### config.mk
export PLATFORM = ihp-sg13g2
export DESIGN_NAME = load_return_unit
export DESIGN_NICKNAME = d
export VERILOG_FILES = /design/src/rtl/cva5_types_pkg.sv /design/src/rtl/cva5_fifo.sv /design/src/rtl/load_return_unit.sv
export SDC_FILE = /design/constraint.sdc
export NUM_CORES = 1
export LEC_CHECK = 0
export ABC_AREA = 1
export BUFFER_PORTS_ARGS = -buffer_cell sg13g2_buf_2
export CAP_MARGIN = 20
export CORE_MARGIN = 20
export CORE_UTILIZATION = 40
export DETAILED_ROUTE_END_ITERATION = 10
export SYNTH_ARGS = -nofsm -noshare
export SYNTH_HDL_FRONTEND = slang
export SYNTH_SLANG_ARGS = --single-unit
### constraint.sdc
create_clock -name clk -period 1.3 [get_ports clk]
set_clock_uncertainty 0.15 [all_clocks]
set_input_delay 0.13 -clock clk [delete_from_list [all_inputs] [get_ports clk]]
set_output_delay 0.13 -clock clk [all_outputs]
set_load 0.01 [all_outputs]
### src/rtl/cva5_types_pkg.sv
// Shared cva5 types: load-type fn3 encodings and the per-load attribute entry
// held between issue and data return.
package cva5_types_pkg;

    localparam logic [2:0] FN3_LB  = 3'b000;
    localparam logic [2:0] FN3_LH  = 3'b001;
    localparam logic [2:0] FN3_LW  = 3'b010;
    localparam logic [2:0] FN3_LBU = 3'b100;
    localparam logic [2:0] FN3_LHU = 3'b101;

    // Attributes captured at issue; the instruction id travels alongside
    // since its width is a per-instance parameter.
    typedef struct packed {
        logic [2:0] fn3;
        logic [1:0] offset;
        logic       discard;
    } load_attr_t;

    localparam int unsigned LOAD_ATTR_W = $bits(load_attr_t);

endpackage

### src/rtl/cva5_fifo.sv
// Generic circular FIFO with occupancy count.
// Ports: clk, rst_n (async active-low), push/data_in, pop/data_out (head,
// valid while !empty), count (entries held), full, empty.
// Push while full and pop while empty are ignored.
module cva5_fifo #(
    parameter int unsigned DATA_W = 8,
    parameter int unsigned DEPTH  = 4
) (
    input  logic                       clk,
    input  logic                       rst_n,
    input  logic                       push,
    input  logic [DATA_W-1:0]          data_in,
    input  logic                       pop,
    output logic [DATA_W-1:0]          data_out,
    output logic [$clog2(DEPTH+1)-1:0] count,
    output logic                       full,
    output logic                       empty
);

    localparam int unsigned PTR_W = (DEPTH > 1) ? $clog2(DEPTH) : 1;
    localparam int unsigned CNT_W = $clog2(DEPTH + 1);

    logic [DATA_W-1:0] mem [DEPTH];
    logic [PTR_W-1:0]  wr_ptr;
    logic [PTR_W-1:0]  rd_ptr;
    logic              do_push;
    logic              do_pop;

    assign full     = (count == CNT_W'(DEPTH));
    assign empty    = (count == '0);
    assign do_push  = push && !full;
    assign do_pop   = pop && !empty;
    assign data_out = mem[rd_ptr];

    // Storage needs no reset; only pointers and count define validity.
    always_ff @(posedge clk) begin
        if (do_push) begin
            mem[wr_ptr] <= data_in;
        end
    end

    // Pointers wrap naturally since DEPTH is a power of two.
    always_ff @(posedge clk or negedge rst_n) begin
        if (!rst_n) begin
            wr_ptr <= '0;
            rd_ptr <= '0;
            count  <= '0;
        end else begin
            if (do_push) begin
                wr_ptr <= PTR_W'(wr_ptr + 1'b1);
            end
            if (do_pop) begin
                rd_ptr <= PTR_W'(rd_ptr + 1'b1);
            end
            case ({do_push, do_pop})
                2'b10:   count <= CNT_W'(count + 1'b1);
                2'b01:   count <= CNT_W'(count - 1'b1);
                default: count <= count;
            endcase
        end
    end

endmodule

### src/rtl/load_return_unit.sv
// Load return unit: remembers id/type/offset of each in-flight load, pairs
// in-order memory responses with them, aligns and extends the data, and holds
// the result in a single output register until writeback acknowledges it.
// Ports: clk, rst_n; flush; req_valid/req_ready/req_id/req_fn3/req_offset
// (issue side); rsp_valid/rsp_data/rsp_ready (memory side);
// wb_valid/wb_ack/wb_id/wb_data/wb_discard (writeback side);
// outstanding (loads not yet returned); protocol_err (sticky).
module load_return_unit
    import cva5_types_pkg::*;
#(
    parameter int unsigned DEPTH = 4,
    parameter int unsigned ID_W  = 3
) (
    input  logic                       clk,
    input  logic                       rst_n,
    input  logic                       flush,
    input  logic                       req_valid,
    output logic                       req_ready,
    input  logic [ID_W-1:0]            req_id,
    input  logic [2:0]                 req_fn3,
    input  logic [1:0]                 req_offset,
    input  logic                       rsp_valid,
    input  logic [31:0]                rsp_data,
    output logic                       rsp_ready,
    output logic                       wb_valid,
    input  logic                       wb_ack,
    output logic [ID_W-1:0]            wb_id,
    output logic [31:0]                wb_data,
    output logic                       wb_discard,
    output logic [$clog2(DEPTH+1)-1:0] outstanding,
    output logic                       protocol_err
);

    localparam int unsigned CNT_W   = $clog2(DEPTH + 1);
    localparam int unsigned ENTRY_W = ID_W + LOAD_ATTR_W;

    logic [ENTRY_W-1:0] push_entry;
    logic [ENTRY_W-1:0] head_entry;
    logic [ID_W-1:0]    head_id;
    load_attr_t         push_attr;
    load_attr_t         head_attr;
    logic               fifo_full;
    logic               fifo_empty;
    logic               push;
    logic               pop;
    logic               rsp_fire;

    // Number of entries at the head of the queue that predate a flush.
    logic [CNT_W-1:0]   discard_cnt;
    logic [CNT_W-1:0]   discard_cnt_next;
    logic               head_discard;

    logic [31:0]        shifted;
    logic [31:0]        aligned;

    assign req_ready = !fifo_full;
    assign rsp_ready = !wb_valid || wb_ack;
    assign push      = req_valid && req_ready;
    assign rsp_fire  = rsp_valid && rsp_ready;
    assign pop       = rsp_fire && !fifo_empty;

    assign push_attr  = '{fn3: req_fn3, offset: req_offset, discard: 1'b0};
    assign push_entry = {req_id, push_attr};
    assign {head_id, head_attr} = head_entry;

    cva5_fifo #(
        .DATA_W (ENTRY_W),
        .DEPTH  (DEPTH)
    ) attr_fifo (
        .clk      (clk),
        .rst_n    (rst_n),
        .push     (push),
        .data_in  (push_entry),
        .pop      (pop),
        .data_out (head_entry),
        .count    (outstanding),
        .full     (fifo_full),
        .empty    (fifo_empty)
    );

    // Flush marks every entry already queued (and not popped this cycle);
    // since the queue is in order, a count of leading flushed entries is
    // equivalent to a per-entry discard flag. Same-cycle pushes stay clean.
    always_comb begin
        discard_cnt_next = discard_cnt;
        if (pop && (discard_cnt != '0)) begin
            discard_cnt_next = CNT_W'(discard_cnt - 1'b1);
        end
        if (flush) begin
            discard_cnt_next = CNT_W'(outstanding - CNT_W'(pop));
        end
    end

    assign head_discard = head_attr.discard || (discard_cnt != '0) || flush;

    // Byte-lane alignment and sign/zero extension of the response word.
    always_comb begin
        shifted = rsp_data >> {head_attr.offset, 3'b000};
        aligned = shifted;
        case (head_attr.fn3)
            FN3_LB:  aligned = {{24{shifted[7]}}, shifted[7:0]};
            FN3_LH:  aligned = {{16{shifted[15]}}, shifted[15:0]};
            FN3_LBU: aligned = {24'h0, shifted[7:0]};
            FN3_LHU: aligned = {16'h0, shifted[15:0]};
            default: aligned = shifted;
        endcase
    end

    always_ff @(posedge clk or negedge rst_n) begin
        if (!rst_n) begin
            discard_cnt <= '0;
        end else begin
            discard_cnt <= discard_cnt_next;
        end
    end

    // Output register: reloads on pop, drains on ack, otherwise holds.
    always_ff @(posedge clk or negedge rst_n) begin
        if (!rst_n) begin
            wb_valid   <= 1'b0;
            wb_id      <= '0;
            wb_data    <= '0;
            wb_discard <= 1'b0;
        end else if (pop) begin
            wb_valid   <= 1'b1;
            wb_id      <= head_id;
            wb_data    <= aligned;
            wb_discard <= head_discard;
        end else if (wb_ack && wb_valid) begin
            wb_valid   <= 1'b0;
            wb_discard <= 1'b0;
        end else if (flush && wb_valid) begin
            wb_discard <= 1'b1;
        end
    end

    // A response accepted with nothing outstanding is a memory-side bug.
    always_ff @(posedge clk or negedge rst_n) begin
        if (!rst_n) begin
            protocol_err <= 1'b0;
        end else if (rsp_fire && fifo_empty) begin
            protocol_err <= 1'b1;
        end
    end

endmodule

==> results of run 1 <==
==> power by group <==
part           switching (mW)  internal [mW]
Clock                   0.777           1.84
Combinational            2.95           2.77
Sequential              0.424           4.97
Total                    4.15           9.58
==> metal layers <==
layer | GRT usage [%] | share of wire [%]
Metal4 | 0.357 | 3.8
Metal5 | 0 | 0.16
Metal3 | 10.8 | 42
Metal2 | 17.6 | 54
==> cells in the mapped netlist (6+ instances only) <==
cell type	number	share of area (%)
a21oi_1	41	4.7
nand3_1	29	3.4
nand2_2	6	0.83
inv_1	42	2.9
nor2b_2	20	3.2
a22oi_1	6	0.83
o21ai_1	64	7.4
nand2b_1	25	2.9
nor2b_1	22	2.5
dfrbpq_1	80	50
buf_1	15	1.4
nand2_1	113	10
buf_2	10	1.2
nor2_1	36	3.3
==> sequential cells by signal, indices dropped and copies added, names as in the netlist <==
register,count
wb_discard,1
attr_fifo.wr_ptr,2
protocol_err,1
discard_cnt,3
attr_fifo.rd_ptr,2
wb_data,32
wb_valid,1
wb_id,3
attr_fifo.mem,32
attr_fifo.count,3
==> worst max-delay path by stage <==
| stage | startpoint | end | slack (ps) | cells after the start |
|---|---|---|---|---|
| floorplan | attr_fifo.rd_ptr[0] | wb_data[21] | -40 | 13 |
| global placement | attr_fifo.rd_ptr[0] | wb_data[16] | -130 | 9 |
| detailed placement | attr_fifo.rd_ptr[0] | wb_data[16] | -160 | 9 |
| CTS | attr_fifo.rd_ptr[0] | wb_data[17] | -80 | 12 |
| global route | attr_fifo.rd_ptr[0] | wb_data[31] | -180 | 12 |
| finish | attr_fifo.rd_ptr[0] | wb_data[21] | -90 | 10 |
==> cell families after synthesis <==
logic type | count (synthesis)
DFF | 80
AOI/OAI and AO/OA | 113
buffers and inverters | 75
xor gates and xnor gates | 5
and+or+nand+nor | 257
other | 1
muxes | 5
==> worst max-delay path, delay by kind of cell (launching register included) <==
family | cells | cell delay, ps
simple gates | 6 | 540
buf+inv | 2 | 220
compound gates | 2 | 140
flops | 1 | 230
==> cell type report <==
| cell class | instances | area share [%] |
|---|---|---|
| clock buffers | 17 | 6.97 |
| flip-flops and latches | 80 | 36.5 |
| inverters | 45 | 2.53 |
| multi-input cells | 380 | 32.1 |
| repair buffers | 208 | 19.8 |
| tie cells | 32 | 2.16 |
==> per-stage QoR <==
stage / total power [mW] / instance area [µm²]
global route: 14.6 / 10800
detailed placement: 10.8 / 9470
finish: 13.7 / 10800
floorplan: 8.89 / 8120
CTS: 13.7 / 10600
global placement: 10.7 / 9470
==> what timing repair did <==
item,4_1_cts,5_1_grt
resized for setup,21,21
setup buffers,3,5
hold buffers,19,2
pin swaps,6,7
endpoints found under the setup margin,31,64
endpoints found under the hold margin,45,3
==> impl_metrics.ini, run 1 <==
[min_path]
min_path_type = in2reg
hold_depth = 4
hold_start = rsp_data[1]
hold_path_end = wb_data[1]

[sta]
setup_tns_ps = -1630
worst_slew_pin_slew_ps = 172
setup_viol = 31
fmax_ghz = 0.718
drv_fanout = 1
fin_crit_ps = 1390
maxSlewViolCount = 0
hold_viol = 0
timing.hold.ws_ps = 8.75
relSlewSlack_pct = 93.2
rsz0062_at_grt = true
fin_crit_sh_pct = 107
finalWorstSetupSlack_ps = -92.4

[yosys]
synth_compound_area_share_pct = 13.3
synth_cell_type_count = 27
ys.flop_type = dfrbpq_1
synth_comb_area_leader = simple AND/OR/NAND/NOR gates
yosysWarnings = 1
muxShareOfSynthArea_pct = 1.16
postSynthAreaPerCell_um2 = 14.7
synth-seq-cells = 80
synthSimpleGateAreaFrac_pct = 27.4
synth_xor_area_share_pct = 0.924
yosysSeqAreaShare_pct = 49.9
syn_area_mm2 = 0.00785
synthCells = 536

[global_route]
grt_util_all_layers_pct = 6.98
grt_pass1_vias = 4266
antenna_found_initial = 0
grt_pass1_wl_um = 26300
grt_overflow_total = 0
grt_max_degree = 17

[worst_setup_path]
r2r_start = attr_fifo.rd_ptr[0]
end_kind = register
ff2ff_path_depth = 10
crit_required_ps = 1330
arrival_ps = 1420
cpPeakStageDelay_ps = 230
slowest_stage = dfrbpq_2
start_kind = register
criticalPathCategory = reg2reg
reg2reg_slack_ps = -90
worst-path-max-fanout = 8
r2r_end = wb_data[21]
path_cells = nand2_1 > nand3_1 > nand2_2 > buf_8 > buf_16 > nor2_1 > a21oi_2 > a21oi_1 > nor2b_2 > nor2b_2
crit_top_cell = nor2b_2

[routing]
wl_metal2_um = 9030
wl_metal3_um = 6950
wl_metal4_um = 628
firstDrtPassIters = 4
initialDrtViolationCount = 197
wl_per_cell_um = 21.8
vias = 4151
drc = 0
wirelength_um = 16600
viasPerCell = 5.45
ant_nets = 0

[power_and_ir_drop]
ir_drop_mv = 53.9
power_density_mw_per_mm2 = 1280
power.leakage_nw = 591

[die]
dieArea_mm2 = 0.0324
coreArea_mm2 = 0.0190
start_util_pct = 41.3
die_h_um = 180
n_tap_cell = 0
io_pins = 89
die_x_um = 180
rows = 36

[clocking]
clockBufferDepth = 2
clkLatencyLatePin_ps = 290
clk_pin_slew_ps = 30
numCtsBuffers = 17
root_buffer = buf_8
clock_sinks = 80
h-tree-depth = 4
cts_tree = built

[finish]
antenna-diode-count = 0
stdcell_count = 762
nets = 810
multi_input_area_mm2 = 0.00345
final_cell_mix = buf_2 (107), nand2_1 (106), dfrbpq_1 (79)
area_growth_pct = 36.9
regArea_mm2 = 0.00392
drive_gt1_share_pct = 26.2
final_common_cell = buf_2
final_util_pct = 56.6
n_fill_cell = 1067

[run]
maxCapViolations = 0

[run_status]
violations = max-fanout violations, negative setup slack
status = finished with violations

[placement]
port_buffers = 88
routabilityCongestion = 0.542
dpl.cell_count = 719
hpwl_um = 13200
pre_cts_slack_ps = -162
(Power assumes the default switching activity.)
==> run 2: changes to the inputs <==
BUFFER_PORTS_ARGS = -buffer_cell sg13g2_buf_1   (was -buffer_cell sg13g2_buf_2)
CTS_BUF_LIST = sg13g2_buf_8   (was default)
REMOVE_ABC_BUFFERS = 1   (was default)
==> impl_metrics.ini, run 2 (synthesis results as in run 1) <==
[die]
n_tap_cell = 0
die_x_um = 180
dieArea_mm2 = 0.0324
die_h_um = 180
io_pins = 89
coreArea_mm2 = 0.0190
start_util_pct = 41.3
rows = 36

[placement]
hpwl_um = 13400
dpl.cell_count = 706
port_buffers = 88
routabilityCongestion = 0.566

[global_route]
grt_util_all_layers_pct = 7.08
grt_pass1_vias = 4163
antenna_found_initial = 0
grt_max_degree = 17
grt_overflow_total = 0
grt_pass1_wl_um = 26600

[finish]
drive_gt1_share_pct = 14.9
final_common_cell = buf_1
antenna-diode-count = 0
final_cell_mix = buf_1 (146), nand2_1 (103), dfrbpq_1 (79)
nets = 792
area_growth_pct = 28.7
stdcell_count = 744
final_util_pct = 53.2
top_regs = attr_fifo.mem x32, wb_data x32
n_fill_cell = 1134

[run_status]
status = finished with violations
violations = negative hold slack, max-fanout violations, negative setup slack

[sta]
fin_crit_sh_pct = 111
worst_slew_pin_slew_ps = 233
timing.hold.ws_ps = -12.4
relSlewSlack_pct = 90.7
hold_viol = 1
fin_crit_ps = 1440
maxSlewViolCount = 0
setup_tns_ps = -2910
rsz0062_at_grt = true
finalWorstSetupSlack_ps = -137
drv_fanout = 1
setup_viol = 29
fmax_ghz = 0.696

[worst_setup_path]
worst-path-buf-inv = 4
criticalPathCategory = reg2reg
slowest_stage = dfrbpq_2
crit_top_cell = nand2_2
end_kind = register
path_cells = buf_8 > inv_8 > nand2_2 > nand3_1 > nand2_2 > buf_1 > nand2b_2 > nand3_1 > nand2_2 > nand2_2 > nand2_2 > buf_8 > nor2b_1 > nor2b_1
cp_top_family = simple AND/OR/NAND/NOR gates
start_kind = register
crit_required_ps = 1260
worst-path-max-fanout = 7
arrival_ps = 1400
cpPeakStageDelay_ps = 190

[run]
maxCapViolations = 0

[routing]
wl_per_cell_um = 22.9
wirelength_um = 17000
wl_metal4_um = 427
ant_nets = 0
firstDrtPassIters = 4
wl_metal2_um = 9050
drc = 0
wl_metal3_um = 7560
initialDrtViolationCount = 159
vias = 4058
viasPerCell = 5.45

[clocking]
clockBufferDepth = 2
cts_tree = built
clkLatencyLatePin_ps = 230
clock_sinks = 80
numCtsBuffers = 17
root_buffer = buf_8
clk_pin_slew_ps = 30
h-tree-depth = 4

[power_and_ir_drop]
power_mw = 12.9
internal_power_mw = 8.80
power_density_mw_per_mm2 = 1280
sw_frac_of_total_pct = 31.9
comb_power_share_pct = 46.3
seqPwrFrac_pct = 41.5
power.leakage_nw = 612
clockPowerShare_pct = 12.3
ir_drop_mv = 21.4
p_switching_mw = 4.13

[min_path]
min_path_type = in2reg
[run 2: changes by cell type in the layout (fill, tap and decap cells not counted), sizes merged]
cell,change
dlygate4sd3,-13
buf,-5
[run 2: power by group through the flow]
stage	Combinational [mW]	Sequential (mW)	Clock, mW
after CTS	5.70	5.37	1.62
after floorplan	2.95	5.47	0
final	5.98	5.36	1.58
after global placement	5.28	5.37	0
after global routing	6.55	5.46	1.72
after detailed placement	5.33	5.39	0
[run 2: final timing paths]
check,startpoint,end,slack [ps],cells after the start
min,wb_ack,wb_valid,-10,4
max in group asynchronous,rst_n,attr_fifo.rd_ptr[1],620,3
max reg2reg,attr_fifo.rd_ptr[0],wb_data[19],-140,14
min in group asynchronous,rst_n,wb_data[27],110,1
max,attr_fifo.rd_ptr[0],wb_data[19],-140,14
min reg2reg,protocol_err,protocol_err,130,2
[run 2: per-stage QoR]
stage	setup slack [ps]	area, µm²	hold slack, ps
after floorplan	-1120	7770	59.5
after global placement	-111	9270	119
after detailed placement	-115	9270	124
after CTS	-118	9960	1.31
after global routing	-226	10100	3.93
final	-137	10100	-12.4
[run 2: area by class of cell]
type,count,area [µm²],share of cell area [%]
timing repair buffer,190,1840,18.2
multi-input combinational,380,3440,34.1
inverter,45,272,2.69
clock buffer,17,401,3.97
sequential,80,3920,38.8
tie,32,232,2.30
[run 2: worst register-to-register path: cells and delay by family, from the launching register on]
kind / cells / stage delay (ps)
AND/OR/NAND/NOR: 10 / 650
buffers and inverters: 4 / 320
flip-flops: 1 / 190
[run 2: metal layers]
layer   vias up  GRT usage, %  share of wire [%]
Metal5        -             0                  0
Metal3       66          11.4                 44
Metal2     1821          17.6                 53
Metal1     2171             -                  -
Metal4        0        0.0686                2.5
[run 2: what timing repair did]
item | in CTS | in global routing
setup buffers | 6 | 8
endpoints found under the hold margin | 27 | 0
pin swaps | 7 | 10
gates resized for setup | 18 | 28
endpoints found under the setup margin | 31 | 48
hold buffers | 8 | 0
